===== src/rtl/seven_seg_pkg.sv =====
// Shared seven-segment definitions: character codes, active-low segment patterns,
// anode encodings and the capture FSM state type.
package seven_seg_pkg;

    localparam int CODE_W = 5;
    typedef logic [CODE_W-1:0] code_t;

    localparam code_t CHAR_0       = 5'h00;
    localparam code_t CHAR_1       = 5'h01;
    localparam code_t CHAR_2       = 5'h02;
    localparam code_t CHAR_3       = 5'h03;
    localparam code_t CHAR_4       = 5'h04;
    localparam code_t CHAR_5       = 5'h05;
    localparam code_t CHAR_6       = 5'h06;
    localparam code_t CHAR_7       = 5'h07;
    localparam code_t CHAR_8       = 5'h08;
    localparam code_t CHAR_9       = 5'h09;
    localparam code_t CHAR_A       = 5'h0A;
    localparam code_t CHAR_B       = 5'h0B;
    localparam code_t CHAR_C       = 5'h0C;
    localparam code_t CHAR_D       = 5'h0D;
    localparam code_t CHAR_E       = 5'h0E;
    localparam code_t CHAR_F       = 5'h0F;
    localparam code_t CHAR_BLANK   = 5'h10;
    localparam code_t CHAR_UNKNOWN = 5'h1F;

    // Active-low patterns, bit 6 = segment a down to bit 0 = segment g.
    localparam logic [6:0] SEG_0     = 7'b0000001;
    localparam logic [6:0] SEG_1     = 7'b1001111;
    localparam logic [6:0] SEG_2     = 7'b0010010;
    localparam logic [6:0] SEG_3     = 7'b0000110;
    localparam logic [6:0] SEG_4     = 7'b1001100;
    localparam logic [6:0] SEG_5     = 7'b0100100;
    localparam logic [6:0] SEG_6     = 7'b0100000;
    localparam logic [6:0] SEG_7     = 7'b0001111;
    localparam logic [6:0] SEG_8     = 7'b0000000;
    localparam logic [6:0] SEG_9     = 7'b0000100;
    localparam logic [6:0] SEG_A     = 7'b0001000;
    localparam logic [6:0] SEG_B     = 7'b1100000;
    localparam logic [6:0] SEG_C     = 7'b0110001;
    localparam logic [6:0] SEG_D     = 7'b1000010;
    localparam logic [6:0] SEG_E     = 7'b0110000;
    localparam logic [6:0] SEG_F     = 7'b0111000;
    localparam logic [6:0] SEG_BLANK = 7'b1111111;

    // Active-low anode enables; digit 0 is the leftmost (an[3]).
    localparam logic [3:0] AN_DIG0 = 4'b0111;
    localparam logic [3:0] AN_DIG1 = 4'b1011;
    localparam logic [3:0] AN_DIG2 = 4'b1101;
    localparam logic [3:0] AN_DIG3 = 4'b1110;
    localparam logic [3:0] AN_NONE = 4'b1111;

    typedef enum logic [1:0] {
        ST_IDLE   = 2'd0,
        ST_SETTLE = 2'd1,
        ST_HOLD   = 2'd2
    } state_e;

    typedef struct packed {
        logic       valid;
        logic [1:0] idx;
    } an_sel_t;

    function automatic an_sel_t an_to_sel(input logic [3:0] an);
        an_sel_t sel;
        sel = '{valid: 1'b1, idx: 2'd0};
        case (an)
            AN_DIG0: sel.idx = 2'd0;
            AN_DIG1: sel.idx = 2'd1;
            AN_DIG2: sel.idx = 2'd2;
            AN_DIG3: sel.idx = 2'd3;
            default: sel.valid = 1'b0;
        endcase
        return sel;
    endfunction

endpackage


===== src/rtl/seven_seg_decode.sv =====
// Combinational active-low segment pattern to character code lookup.
module seven_seg_decode
    import seven_seg_pkg::*;
(
    input  logic [6:0] seg,
    output code_t      code
);

    // "I" lights the same segments as "1", so it needs no entry of its own.
    always_comb begin
        code = CHAR_UNKNOWN;
        case (seg)
            SEG_0:     code = CHAR_0;
            SEG_1:     code = CHAR_1;
            SEG_2:     code = CHAR_2;
            SEG_3:     code = CHAR_3;
            SEG_4:     code = CHAR_4;
            SEG_5:     code = CHAR_5;
            SEG_6:     code = CHAR_6;
            SEG_7:     code = CHAR_7;
            SEG_8:     code = CHAR_8;
            SEG_9:     code = CHAR_9;
            SEG_A:     code = CHAR_A;
            SEG_B:     code = CHAR_B;
            SEG_C:     code = CHAR_C;
            SEG_D:     code = CHAR_D;
            SEG_E:     code = CHAR_E;
            SEG_F:     code = CHAR_F;
            SEG_BLANK: code = CHAR_BLANK;
            default:   code = CHAR_UNKNOWN;
        endcase
    end

endmodule


===== src/rtl/seven_seg_capture.sv =====
// Captures the characters shown on a multiplexed 4-digit seven-segment display by
// waiting for each anode to settle, then sampling and decoding its segments.
module seven_seg_capture
    import seven_seg_pkg::*;
#(
    parameter int unsigned SETTLE_CYCLES  = 16,
    parameter int unsigned TIMEOUT_CYCLES = 400_000
) (
    input  logic       clk,
    input  logic       rst_0,
    input  logic [6:0] seg,
    input  logic [3:0] an,
    output code_t      char0,
    output code_t      char1,
    output code_t      char2,
    output code_t      char3,
    output logic [3:0] digit_valid,
    output logic       frame_valid,
    output logic       bad_pattern
);

    localparam int CNT_W = $clog2(SETTLE_CYCLES + 1);
    localparam int TMO_W = $clog2(TIMEOUT_CYCLES + 1);
    localparam logic [CNT_W-1:0] CNT_ONE     = CNT_W'(1);
    localparam logic [CNT_W-1:0] SETTLE_LAST = CNT_W'(SETTLE_CYCLES - 1);
    localparam logic [CNT_W-1:0] SETTLE_FULL = CNT_W'(SETTLE_CYCLES);
    localparam logic [TMO_W-1:0] TMO_LAST    = TMO_W'(TIMEOUT_CYCLES - 1);
    localparam logic [TMO_W-1:0] TMO_MAX     = TMO_W'(TIMEOUT_CYCLES);

    logic [6:0]       seg_s1_q, seg_s2_q;
    logic [3:0]       an_s1_q, an_s2_q;
    state_e           state_q, state_d;
    logic [CNT_W-1:0] cnt_q, cnt_d;
    logic [1:0]       idx_q, idx_d;
    logic [TMO_W-1:0] tmo_q, tmo_d;
    code_t [3:0]      char_q, char_d;
    logic [3:0]       dv_q, dv_d;
    logic [3:0]       seen_q, seen_d;
    logic             frame_q, frame_d;
    logic             bad_q, bad_d;
    logic             capture;
    an_sel_t          an_sel;
    code_t            dec_code;

    seven_seg_decode u_decode (
        .seg  (seg_s2_q),
        .code (dec_code)
    );

    always_comb begin
        an_sel  = an_to_sel(an_s2_q);
        capture = 1'b0;
        state_d = state_q;
        cnt_d   = cnt_q;
        idx_d   = idx_q;
        case (state_q)
            ST_IDLE: begin
                if (an_sel.valid) begin
                    state_d = ST_SETTLE;
                    cnt_d   = CNT_ONE;
                    idx_d   = an_sel.idx;
                end
            end
            ST_SETTLE: begin
                if (!an_sel.valid) begin
                    state_d = ST_IDLE;
                    cnt_d   = '0;
                end else if (an_sel.idx != idx_q) begin
                    cnt_d = CNT_ONE;
                    idx_d = an_sel.idx;
                end else if (cnt_q >= SETTLE_LAST) begin
                    capture = 1'b1;
                    state_d = ST_HOLD;
                    cnt_d   = SETTLE_FULL;
                end else begin
                    cnt_d = cnt_q + 1'b1;
                end
            end
            ST_HOLD: begin
                if (!an_sel.valid) begin
                    state_d = ST_IDLE;
                    cnt_d   = '0;
                end else if (an_sel.idx != idx_q) begin
                    state_d = ST_SETTLE;
                    cnt_d   = CNT_ONE;
                    idx_d   = an_sel.idx;
                end
            end
            default: begin
                state_d = ST_IDLE;
                cnt_d   = '0;
            end
        endcase
    end

    // A capture restarts the timeout, so it wins over a timeout on the same cycle.
    always_comb begin
        char_d  = char_q;
        dv_d    = dv_q;
        seen_d  = seen_q;
        frame_d = 1'b0;
        bad_d   = 1'b0;
        tmo_d   = (tmo_q == TMO_MAX) ? tmo_q : tmo_q + 1'b1;
        if (capture) begin
            char_d[idx_q] = dec_code;
            dv_d[idx_q]   = 1'b1;
            bad_d         = (dec_code == CHAR_UNKNOWN);
            tmo_d         = '0;
            if (idx_q == 2'd3) begin
                frame_d = &seen_q[2:0];
                seen_d  = '0;
            end else begin
                seen_d[idx_q] = 1'b1;
            end
        end else if (tmo_q >= TMO_LAST) begin
            char_d = {4{CHAR_BLANK}};
            dv_d   = '0;
            seen_d = '0;
        end
    end

    always_ff @(posedge clk) begin
        if (rst_0) begin
            seg_s1_q <= SEG_BLANK;
            seg_s2_q <= SEG_BLANK;
            an_s1_q  <= AN_NONE;
            an_s2_q  <= AN_NONE;
            state_q  <= ST_IDLE;
            cnt_q    <= '0;
            idx_q    <= '0;
            tmo_q    <= '0;
            char_q   <= {4{CHAR_BLANK}};
            dv_q     <= '0;
            seen_q   <= '0;
            frame_q  <= 1'b0;
            bad_q    <= 1'b0;
        end else begin
            seg_s1_q <= seg;
            seg_s2_q <= seg_s1_q;
            an_s1_q  <= an;
            an_s2_q  <= an_s1_q;
            state_q  <= state_d;
            cnt_q    <= cnt_d;
            idx_q    <= idx_d;
            tmo_q    <= tmo_d;
            char_q   <= char_d;
            dv_q     <= dv_d;
            seen_q   <= seen_d;
            frame_q  <= frame_d;
            bad_q    <= bad_d;
        end
    end

    assign char0       = char_q[0];
    assign char1       = char_q[1];
    assign char2       = char_q[2];
    assign char3       = char_q[3];
    assign digit_valid = dv_q;
    assign frame_valid = frame_q;
    assign bad_pattern = bad_q;

endmodule


===== config.mk =====
export PLATFORM = ihp-sg13g2
export DESIGN_NAME = seven_seg_capture
export DESIGN_NICKNAME = d
export VERILOG_FILES = /design/src/rtl/seven_seg_pkg.sv /design/src/rtl/seven_seg_decode.sv /design/src/rtl/seven_seg_capture.sv
export SDC_FILE = /design/constraint.sdc
export NUM_CORES = 1
export LEC_CHECK = 0
export CAP_MARGIN = 5
export CORE_ASPECT_RATIO = 0.8
export CORE_UTILIZATION = 50
export CTS_CLUSTER_DIAMETER = 80
export DETAILED_ROUTE_END_ITERATION = 16
export DONT_BUFFER_PORTS = 1
export GPL_ROUTABILITY_DRIVEN = 0
export PLACE_DENSITY = 0.75
export SLEW_MARGIN = 20
export SYNTH_ARGS = -nofsm -noshare
export SYNTH_HDL_FRONTEND = slang
export SYNTH_SLANG_ARGS = --single-unit

===== constraint.sdc =====
create_clock -name clk -period 1.6 [get_ports clk]
set_clock_uncertainty 0.05 [all_clocks]
set_input_delay 0.16 -clock clk [delete_from_list [all_inputs] [get_ports clk]]
set_output_delay 0.16 -clock clk [all_outputs]
set_load 0.02 [all_outputs]

==> results summary, run 1 <==
The flow ran to the end, but the final reports show violations. The final reports fail on fanout limit. The number of detailed-route iterations in the first pass came out at 4. The worst ir drop on vdd is 12910 uV. The wire length of the first global-routing pass came out at ~20 mm. The maximum root-to-sink buffer count came out at 2. The number of global-route vias before repair came to around 3300. The count of cells along the worst register-to-register path came out at 9.

The share of cell area taken by muxes after synthesis came out at 0.4606%. The number of DRC violations after detailed-routing iteration 0 is 205. The number of buffers and inverters on the critical path is 3. Entering global routing, the biggest net connects 27 pins. The headroom to the max-slew limit came out at a little under nine tenths. The initial core utilization is 51.45%. The number of inserted diodes is 0.

The final-report setup violation count is 0. STA classifies the critical path startpoint as a flop. The clock insertion delay at the later pin of the skew report is just under 0.3 ns. The top-level I/O count came out at 39. The data arrival time of the critical path is 1.60 ns. The final net count is around 600. The final standard cell count with taps included and fillers excluded came out at 582. For this design, the slowest cell found on the critical path is sg13g2_dfrbpq_1. The total negative setup slack came out at 0 ns. For the pin with the worst max-slew slack, the measured transition is 0.3626 ns.

The critical path goes through and2_1 -> and4_1 -> a221oi_1 -> buf_2 -> buf_4 -> nor3_2 -> buf_2 -> nand2b_1 -> o21ai_1. The leakage power total is 436.8 nW. Counting buffers and inverters, the worst setup path is 9 cells deep. The total of buffers placed on input and output ports is 0. The startpoint-to-endpoint class of the critical path is flop to flop. The area of the placeable core came out at 15310 um2. Summing every instance area after synthesis gives 7878 um2. The Metal3 usage is 10.90%.

The die area came out at 25820 um2. The global-route total usage across every layer is 6.670%. In this run the worst hold path is classified as primary input to flop. The worst-case setup slack after placement is 0.03172 ns. The horizontal die dimension is 175.3 um. The mean instance size in the synthesized netlist is 16.73 um2.

The commonest cells after synthesis are 79 x sg13g2_dfrbpq_1, 43 x sg13g2_o21ai_1, 42 x sg13g2_nor2_1. Counting every instance in the synthesized netlist gives 471. Across the placement rows, the number of tap cells is 0. The ratio of cells with drive above 1 in the final layout came out at 7.216%. In the global route stage, Metal4 resource usage came out at 0%. Of all cell types, the one taking the most synthesized area is sg13g2_dfrbpq_1. Setup slack closes at 0.1176 ns.

The clock tree from TritonCTS is done. The aggregate global routing overflow came out at 0. The number of flip-flops and latches in the synthesized netlist came out at a little under 80. The sequential share of the synthesized area is 49.13%. The total instance count after detailed placement came out at around 540. In this run the vertical extent of the chip is 147.3 um. Summing the areas of all xor and xnor instances in the mapped netlist gives 4.238% of the synthesized area. The busiest layer in global routing is Metal2. In this design, the largest share of critical-path delay is due to simple AND/OR/NAND/NOR gates. Setup repair after global routing left no endpoint under its margin.

STA classifies the critical path endpoint as a flop. The most used flip-flop cell after synthesis is sg13g2_dfrbpq_1. The buffer type at the clock tree root is sg13g2_buf_8. The Yosys warning count is 1. The share of the synthesized area in the top cell type came out at 49.13%. In the post-synthesis netlist, the cell with the most instances is sg13g2_dfrbpq_1. The Metal2 global-route usage came out at roughly 16%.

The number of distinct library cells after synthesis is 35. The upper clock frequency limit is around 0.67 GHz. The synthesized netlist devotes roughly 9.6% of its cell area to compound gates.

By area, the combinational part of the netlist is dominated by simple AND/OR/NAND/NOR gates. After clock tree synthesis, the clock-pin slew on the worst setup and hold paths is 0.03 ns. Summing the areas of all and, or, nand and nor instances in the mapped netlist gives ~28% of the synthesized area.

The via density per instance came out at roughly 5.7. The max-fanout violation count came out at 1. The synthesis-to-layout area growth is 16.90%. The number of antenna violations at the first check in global routing is 0. The final layout contains routed wiring with a total length of 12.28 mm.

The number of H-tree branching levels is 4. The number of max-slew violations in the final report is 0. For this run, the slowest stage of the critical path takes 0.23 ns. The routed wire length per instance came out at 21.09 um.

The final route contains 3342 vias. The half-perimeter wire length after placement is roughly 9.0 mm. The time the final worst path needs with I/O delays and setup came out at 1.482 ns. The hold violation count in the final report is 0. After detailed routing, the number of remaining DRC violations is 0. The max-capacitance violation count came out at 0. By area the synthesized netlist is led by sg13g2_dfrbpq_1 49%, sg13g2_o21ai_1 5.0%, sg13g2_nor2_1 3.9%. For this design the ratio of total power to cell area is ~550 nW/um2.

Clock tree synthesis found a total of 79 sinks. The post-route antenna net violation count came out at 0. The most prevalent standard cell on the critical path is sg13g2_buf_2.

The largest driver fanout on the critical path came out at 8. The required time at the worst-slack endpoint came out at 1.72 ns. The post-route fraction of the period consumed by the critical path is 92.65%. The worst hold path passes through 3 cells. In this run the core area contains 29 standard-cell rows.

For this run, the share of the core covered by cells in the final layout is 60.15%. The number of clock buffers inserted by TritonCTS came out at 17.
==> metrics by stage <==
step,total power [W],instance area [um2],hold slack (ns)
3_3_place_gp,0.002894,8148,0.1904
4_1_cts,0.005072,9116,0.004683
6_report,0.005044,9210,0.007993
5_1_grt,0.005194,9210,0.01935
2_1_floorplan,0.002895,8444,0.2092
3_5_place_dp,0.002902,8148,0.1915
==> layout by cell type, fill, tap and decap left out, types with 4 or more instances in the layout <==
master | Yosys | routed
sg13g2_a21o_1 | 8 | 8
sg13g2_a21oi_1 | 18 | 18
sg13g2_a22oi_1 | 7 | 7
sg13g2_and2_1 | 10 | 10
sg13g2_and3_1 | 4 | 4
sg13g2_and4_1 | 7 | 7
sg13g2_buf_1 | 13 | 34
sg13g2_buf_16 | 2 | 16
sg13g2_buf_2 | 12 | 9
sg13g2_dfrbpq_1 | 79 | 78
sg13g2_dlygate4sd3_1 | 0 | 13
sg13g2_inv_1 | 16 | 17
sg13g2_nand2_1 | 32 | 31
sg13g2_nand2b_1 | 21 | 20
sg13g2_nand3_1 | 13 | 13
sg13g2_nand3b_1 | 5 | 5
sg13g2_nand4_1 | 17 | 17
sg13g2_nor2_1 | 42 | 42
sg13g2_nor2b_1 | 4 | 4
sg13g2_nor3_1 | 20 | 20
sg13g2_nor3_2 | 4 | 4
sg13g2_nor4_1 | 8 | 7
sg13g2_nor4_2 | 5 | 6
sg13g2_o21ai_1 | 43 | 43
sg13g2_or2_1 | 26 | 26
sg13g2_or4_1 | 8 | 8
sg13g2_tiehi | 1 | 79
sg13g2_xnor2_1 | 7 | 7
sg13g2_xor2_1 | 16 | 16
==> tightest hold or removal path, cell delays in order <==
cell and delay (ns):
sg13g2_nor2_1 0.02, sg13g2_o21ai_1 0.03, sg13g2_nand3_1 0.08
==> registers in the layout (all words and copies together), names as in the netlist <==
name         flops
seg_s2_q         7
state_q          2
char2            5
idx_q            2
an_s1_q          4
digit_valid      4
bad_pattern      1
char3            5
seg_s1_q         7
cnt_q            5
an_s2_q          4
char1            5
frame_valid      1
char0            5
tmo_q           19
seen_q           3
==> layout make-up <==
cell class	instances	area, um2
clock inverters	1	5.443
tie cells	79	573.4
fillers	779	6102
clock buffers	17	749.3
flip-flops and latches	79	3872
inverters	16	87.09
repair buffers	57	555.2
multi-input cells	333	3368
==> where the power goes <==
part	total (W)	switching, W	internal, W
Clock	0.00213	0.000631	0.00150
Sequential	0.00269	0.0000299	0.00266
Combinational	0.000228	0.000136	0.0000918
Total	0.00504	0.000798	0.00425
==> final timing paths <==
path	start	end	slack, ns
max	an_s2_q[3]	char3[0]	0.12
min	rst_0	idx_q[0]	0.008
max reg2reg	an_s2_q[3]	char3[0]	0.12
min reg2reg	an_s1_q[2]	an_s2_q[2]	0.23
==> timing repair <==
| item | 4_1_cts | 5_1_grt |
|---|---|---|
| hold endpoints to repair | 28 | 0 |
| setup buffers | 0 | 3 |
| resized for setup | 0 | 7 |
| hold buffers | 13 | 0 |
| endpoints found under the setup margin | 0 | 34 |
==> logic make-up after synthesis <==
group / Yosys count
and+or+nand+nor: 230
buffers and inverters: 58
AOI/OAI and AO/OA: 78
muxes: 2
xor gates and xnor gates: 23
DFF: 79
other: 1
==> routing by layer <==
layer	share of wire (%)	wire, um	vias to the layer above
Metal2	52	6374	1457
Metal5	0.073	9	-
Metal3	46	5670	56
Metal1	-	-	1827
Metal4	1.8	220	2
Note: power is estimated with default switching activity, not from simulation.
==> run 2: changes to the inputs <==
CORE_ASPECT_RATIO = 1.1   (was 0.8)
==> results summary, run 2 (synthesized netlist as in run 1, its figures left out) <==
The clock tree from TritonCTS is done. The path class of the tightest hold or removal check is primary input to flop. The area of the placeable core is 15300 um2 (about the same). The routed wire length per instance is 21.25 um (+0.74%). The overall routed net length is 12.43 mm (+1.3%). The portion of total power attributed to combinational logic came to 5.6% (+1.1 points). The top-level I/O count came out at 39 (unchanged). The post-route antenna net violation count is 0 (unchanged). The buffer type at the clock tree root is sg13g2_buf_4.

The leakage power total is 445.9 nW (+2.1%). The startpoint of the most critical hold path is rst_0. The half-perimeter wire length after placement is 9.131 mm (+1.0%). The upper clock frequency limit is 0.6649 GHz (-1.4%). The number of clock buffers inserted by TritonCTS was 17 (unchanged).

The flow ran to the end, but the final reports show violations. The final-report setup violation count is 0 (unchanged). The final non-filler cell area came to 8907 um2 (-3.3%).

The number of clock sinks came out at 79 (unchanged). The via density per instance came out at 5.851 (+1.9%). The data arrival time of the critical path is 1.66 ns (+0.06 ns).

The total of buffers placed on input and output ports was 0 (unchanged). In the final layout, the registers with the most flip-flops are tmo_q x19, seg_s1_q x7, seg_s2_q x7. The reported net switching power came out at 0.0006649 W (-17%).

The number of max-slew violations in the final report is 0 (unchanged). The global-route total usage across every layer came out at 6.652% (-0.018 points). From synthesis to final layout, the design area changed by 13.06%. The horizontal die dimension is 154.7 um (-12%). The number of global-route vias before repair came out at 3317 (+0.39%). The clock insertion delay at the later pin of the skew report came to 0.34 ns (+0.05 ns). The number of inserted diodes is 0 (unchanged).

The endpoint kind of the worst setup timing path is a flop. The internal power is 0.003504 W (-17%). The clock transition time at the flip-flop clock pins of the worst setup and hold paths is 0.03 ns (about the same). The total negative setup slack was 0 ns (unchanged). STA classifies the critical path startpoint as a flop. The maximum root-to-sink buffer count is 2 (unchanged). The library cells used most frequently in the layout, excluding fill and tap cells, are 79 x sg13g2_tiehi, 78 x sg13g2_dfrbpq_1, 43 x sg13g2_o21ai_1. The required time at the worst-slack endpoint is 1.76 ns (+0.04 ns). The relative contribution of the clock network to total power is 30.0% (-12 points). The number of DRC violations after detailed-routing iteration 0 came out at 216 (+5.4%).

The final reports fail on fanout limit. The headroom to the max-slew limit is 89.16% (+3.6 points). The aggregate global routing overflow is 0 (unchanged). The well-tap cell count came out at 0 (unchanged). The number of H-tree branching levels is 4 (unchanged).

The final worst slack is 0.09598 ns (-0.02157 ns). The power per cell area is 468.1 nW/um2 (-15%). The post-route fraction of the period consumed by the critical path is 94.00% (+1.3 points).

The switching share of power came out at 15.95% (+0.14 points). The total power of the final layout came out at 0.004169 W (-17%). The final net count came to 599 (+0.50%). The ratio of cells with drive above 1 in the final layout was 7.863% (+0.65 points). The total placed instance area is 8199 um2 (+0.62%). The initial core utilization came out at 51.49% (about the same). The transition time at the pin with the least slew margin is 0.2718 ns (-0.09076 ns). The hold violation count in the final report is 0 (unchanged). The floorplan row count is 34 (+17%). The delay contributed by the slowest stage of the critical path came out at 0.27 ns (+0.04 ns). The worst-case setup slack after placement came out at 0.05879 ns (+0.02707 ns).

Traced cell by cell, the critical path runs through and2_1 -> and4_1 -> a221oi_1 -> buf_2 -> nand2b_2 -> buf_1 -> nor3_2 -> a22oi_1. The register share of total power is 64.4% (+11 points). Leaving out fill and tap cells, the most frequent cell in the layout is sg13g2_tiehi. The residual DRC count came out at 0 (unchanged).

The worst ir drop on vdd came out at 15940 uV (+23%). The number of detailed-route iterations in the first pass was 4 (unchanged). The time the final worst path needs with I/O delays and setup came out at 1.504 ns (+0.02157 ns). Setup repair after global routing left no endpoint under its margin. The number of flip-flops in the largest register came out at 19 (unchanged). The die area came to 25780 um2 (-0.17%).

The largest driver fanout on the critical path was 8 (unchanged). The worst hold slack is 0.03103 ns (+0.02303 ns). The die height came to 166.7 um (+13%). The cell with the largest stage delay on the worst path is sg13g2_dfrbpq_1.

The largest net degree at the start of global routing came out at 30 (+11%). The wire length of the first global-routing pass is 20.02 mm (+0.29%). The overall via count from detail_route is 3423 (+2.4%). The critical path starts at an_s2_q[1].

The worst register-to-register path begins at an_s2_q[1]. The number of antenna violations at the first check in global routing is 0 (unchanged). The max-fanout violation count came out at 1 (unchanged). The startpoint-to-endpoint class of the critical path is flop to flop. The max-capacitance violation count is 0 (unchanged). The register with the most flip-flops is tmo_q.
run 2: cell types whose count changed in the layout (fill, tap and decap cells not counted), sizes merged:
| cell | before | now |
|---|---|---|
| buf | 61 | 64 |
run 2: layout make-up:
cell class	instances	area, um2
fill	803	6392
timing repair buffer	60	575.2
tie	79	573.4
clock buffer	17	391.9
clock inverter	1	5.443
multi-input combinational	333	3402
inverter	16	87.09
sequential	79	3872
run 2: per-layer routing:
metal | vias to the layer above | wire length (um) | GRT usage [%] | part of all wire [%]
Metal1 | 1827 | - | - | -
Metal2 | 1505 | 6956 | 17.68 | 56
Metal3 | 85 | 5029 | 9.614 | 40
Metal4 | 6 | 410 | 0.2084 | 3.3
Metal5 | - | 34 | 0 | 0.27
run 2: repair_timing:
| item | in CTS | in global routing |
|---|---|---|
| setup buffers | 0 | 1 |
| gates resized for setup | 0 | 12 |
| endpoints found under the setup margin | 0 | 45 |
| hold endpoints to repair | 34 | 6 |
| hold buffers | 12 | 1 |
run 2: stage by stage:
stage | std cells | utilization, %
final | 585 | 58.22
after global routing | 585 | 58.22
after CTS | 579 | 57.47
after detailed placement | 549 | 53.59
after global placement | 549 | 53.59
after floorplan | 549 | -
run 2: worst max-delay path, delay by kind of cell (launching register included):
family,cells,cell delay [ns]
and+or+nand+nor,4,0.63
buffers and inverters,2,0.28
DFF,1,0.27
AOI/OAI and AO/OA,2,0.15
run 2: path summary, 6_finish.rpt:
path	to	slack (ns)	cells after the start
max	char2[4]	0.1	8
min	char2[2]	0.03	3
min reg2reg	seg_s2_q[6]	0.23	1
max reg2reg	char2[4]	0.1	8
run 2: power by group through the flow:
stage | registers (W) | clock network [W] | logic, W
detailed placement | 0.00271 | 0 | 0.000197
floorplan | 0.00269 | 0 | 0.000202
global placement | 0.00271 | 0 | 0.000192
CTS | 0.00268 | 0.00128 | 0.000221
finish | 0.00268 | 0.00125 | 0.000235
global route | 0.00269 | 0.00137 | 0.000261
==> run 3: changes to the inputs <==
CORE_ASPECT_RATIO = default   (was 1.1)
==> results summary, run 3 (synthesized netlist as in run 1, its figures left out) <==
The run finished, with violations left. The checks that failed: fanout limit. CTS placed an instance of sg13g2_buf_4 at the clock tree root. The number of clock sinks is 79 (unchanged).

The number of clock buffers inserted by TritonCTS came out at 17 (unchanged). For hold timing, the worst endpoint is idx_q[1]. Among the stages of the critical path, the cell type that occurs most often is sg13g2_o21ai_1.

The clock insertion delay at the later pin of the skew report is 0.33 ns (about the same). Among cell families on the critical path, the largest total delay comes from simple AND/OR/NAND/NOR gates. The post-route fraction of the period consumed by the critical path came to 93.78% (-0.22 points).

In the final layout, the registers with the most flip-flops are tmo_q x19, seg_s1_q x7, seg_s2_q x7. The required time at the worst-slack endpoint is 1.76 ns (about the same). tmo_q holds more flip-flops than any other register. The number of flip-flops in the largest register is 19 (unchanged). The residual DRC count came to 0 (unchanged). The number of detailed-route iterations in the first pass came out at 4 (unchanged). The synthesis-to-layout area growth came out at 12.53%. The number of inserted diodes is 0 (unchanged). The worst ir drop on vdd is 10420 uV (-35%). STA classifies the critical path startpoint as a flop. The internal reg-to-reg setup slack came out at 0.1 ns (about the same). The worst-case setup slack after placement came out at 0.03003 ns (-0.02875 ns).

The data arrival time of the critical path is 1.66 ns (about the same). The routed length on Metal2 is 6.587 mm (-5.3%). The largest net degree at the start of global routing is 31 (+3.3%).

The time the final worst path needs with I/O delays and setup came to 1.500 ns (-0.003599 ns). The worst register-to-register path begins at cnt_q[1]. The area of the placeable core is 15100 um2 (-1.3%). The headroom to the max-slew limit came to 85.43% (-3.7 points). The wire length on Metal4 came out at 310 um (-24%).

The count of cells along the worst register-to-register path is 7 (-1). The ratio of cells with drive above 1 in the final layout came out at 6.838% (-1.0 points). The horizontal die dimension came out at 160.5 um (+3.8%).

The maximum root-to-sink buffer count is 2 (unchanged). The top-level I/O count is 39 (unchanged). The startpoint-to-endpoint class of the critical path is flop to flop. The final-report setup violation count was 0 (unchanged). The delay contributed by the slowest stage of the critical path came to 0.25 ns (-0.02 ns). The hold violation count in the final report came out at 0 (unchanged).

The clock transition time at the flip-flop clock pins of the worst setup and hold paths is 0.04 ns (about the same). The slowest stage of the critical path is the sg13g2_dfrbpq_1 cell. The overall via count from detail_route came out at 3372 (-1.5%). The max-capacitance violation count came out at 0 (unchanged). The area of combinational cells with multiple inputs is 3364 um2 (-1.1%). The via density per instance came out at 5.764 (-1.5%). Traced cell by cell, the critical path runs through and4_1 -> o21ai_1 -> or2_1 -> nor4_2 -> buf_1 -> nand2b_1 -> o21ai_1. The power per cell area came out at 471.0 nW/um2 (+0.64%).

Setup repair after global routing left no endpoint under its margin. The total negative setup slack came to 0 ns (unchanged). The well-tap cell count came out at 0 (unchanged). The initial core utilization is 52.19% (+0.69 points). The die area is 25770 um2 (about the same). The number of antenna violations at the first check in global routing came to 0 (unchanged).

The max-fanout violation count came out at 1 (unchanged). The final worst slack is 0.09958 ns (+0.003599 ns). The aggregate global routing overflow came to 0 (unchanged). The overall routed net length came out at 12.26 mm (-1.4%). The buffer and inverter count on the worst path was 1 (-1). Leaving out fill and tap cells, the most frequent cells in the layout are 79 x sg13g2_tiehi, 77 x sg13g2_dfrbpq_1, 43 x sg13g2_o21ai_1. The global-route total usage across every layer came to 6.613% (-0.039 points).

The routed wire length per instance is 20.95 um (-1.4%). The die height came out at 160.5 um (-3.7%). The destination of the worst register-to-register timing path is char0[2]. The cell depth of the worst min-delay path came out at 3 (unchanged).

The wire length of the first global-routing pass is 19.81 mm (-1.0%). The largest driver fanout on the critical path came to 8 (unchanged). The number of global-route vias before repair is 3272 (-1.4%). The post-route antenna net violation count came out at 0 (unchanged).

The half-perimeter wire length after placement came to 8.967 mm (-1.8%). Leaving out fill and tap cells, the most frequent cell in the layout is sg13g2_tiehi. The upper clock frequency limit was 0.6665 GHz (+0.24%).

The amount of wire on Metal3 after detailed routing is 5.358 mm (+6.5%). The transition time at the pin with the least slew margin is 0.3654 ns (+0.09360 ns). The number of H-tree branching levels is 4 (unchanged). The type of the most critical hold path is primary input to flop. The worst setup path is captured at a flop.

TritonCTS built the clock tree. The number of max-slew violations in the final report is 0 (unchanged). The floorplan row count is 32 (-5.9%). The total of buffers placed on input and output ports came out at 0 (unchanged). The total area of sequential cells came out at 3874 um2 (about the same).

The leakage power total was 436.8 nW (-2.0%). The number of DRC violations after detailed-routing iteration 0 came to 197 (-8.8%). The final-layout fill cell count is 784 (-2.4%).

The final net count is 599 (unchanged). The startpoint of the most critical hold path is rst_0.
==> run 3: metal layers <==
layer	vias to the layer above	GRT usage [%]	part of all wire, %
Metal1	1829	-	-
Metal2	1490	17.17	54
Metal3	53	10.11	44
Metal4	0	0	2.5
Metal5	-	0	0
==> run 3: area by class of cell <==
cell class	count	area share [%]
clock buffer	17	4.421
sequential	79	43.70
inverter	16	1.003
multi-input combinational	333	37.95
clock inverter	1	0.06140
timing repair buffer	60	6.406
tie	79	6.467
==> run 3: power by group <==
| part | internal, W | switching, W |
|---|---|---|
| logic | 0.0000919 | 0.000135 |
| registers | 0.00266 | 0.0000315 |
| clock network | 0.000754 | 0.000507 |
==> run 3: how the worst max path moves through the flow <==
| stage | startpoint | to | slack [ns] | cells after the start |
|---|---|---|---|---|
| finish | cnt_q[1] | char0[2] | 0.1 | 7 |
| global route | cnt_q[2] | char1[4] | 0.0007 | 7 |
| CTS | an_s2_q[0] | char2[3] | 0.02 | 9 |
| detailed placement | an_s2_q[0] | char2[3] | 0.03 | 9 |
| global placement | an_s2_q[0] | char3[3] | 0.09 | 9 |
| floorplan | an_s2_q[1] | char0[2] | 0.18 | 12 |
==> run 3: worst reg2reg max path, stage by stage, from the launching register on <==
cell and delay (ns):
sg13g2_dfrbpq_1 0.25, sg13g2_and4_1 0.23, sg13g2_o21ai_1 0.12, sg13g2_or2_1 0.20, sg13g2_nor4_2 0.16, sg13g2_buf_1 0.20, sg13g2_nand2b_1 0.11, sg13g2_o21ai_1 0.06
==> run 3: what timing repair did <==
| action | in CTS | in global routing |
|---|---|---|
| hold buffers | 12 | 0 |
| setup buffers | 0 | 3 |
| gates resized for setup | 0 | 9 |
| endpoints found under the hold margin | 34 | 0 |
| endpoints found under the setup margin | 0 | 43 |
==> run 3: metrics by stage <==
stage	instance area [um2]	hold slack (ns)	power (W)	instances	utilization [%]
after CTS	8778	0.001333	0.004202	578	58.15
final	8865	0.01512	0.004176	585	58.73
after detailed placement	8185	0.1870	0.002904	548	54.22
after floorplan	8444	0.2092	0.002895	549	-
after global placement	8185	0.1822	0.002898	548	54.22
after global routing	8865	0.01761	0.004329	585	58.73
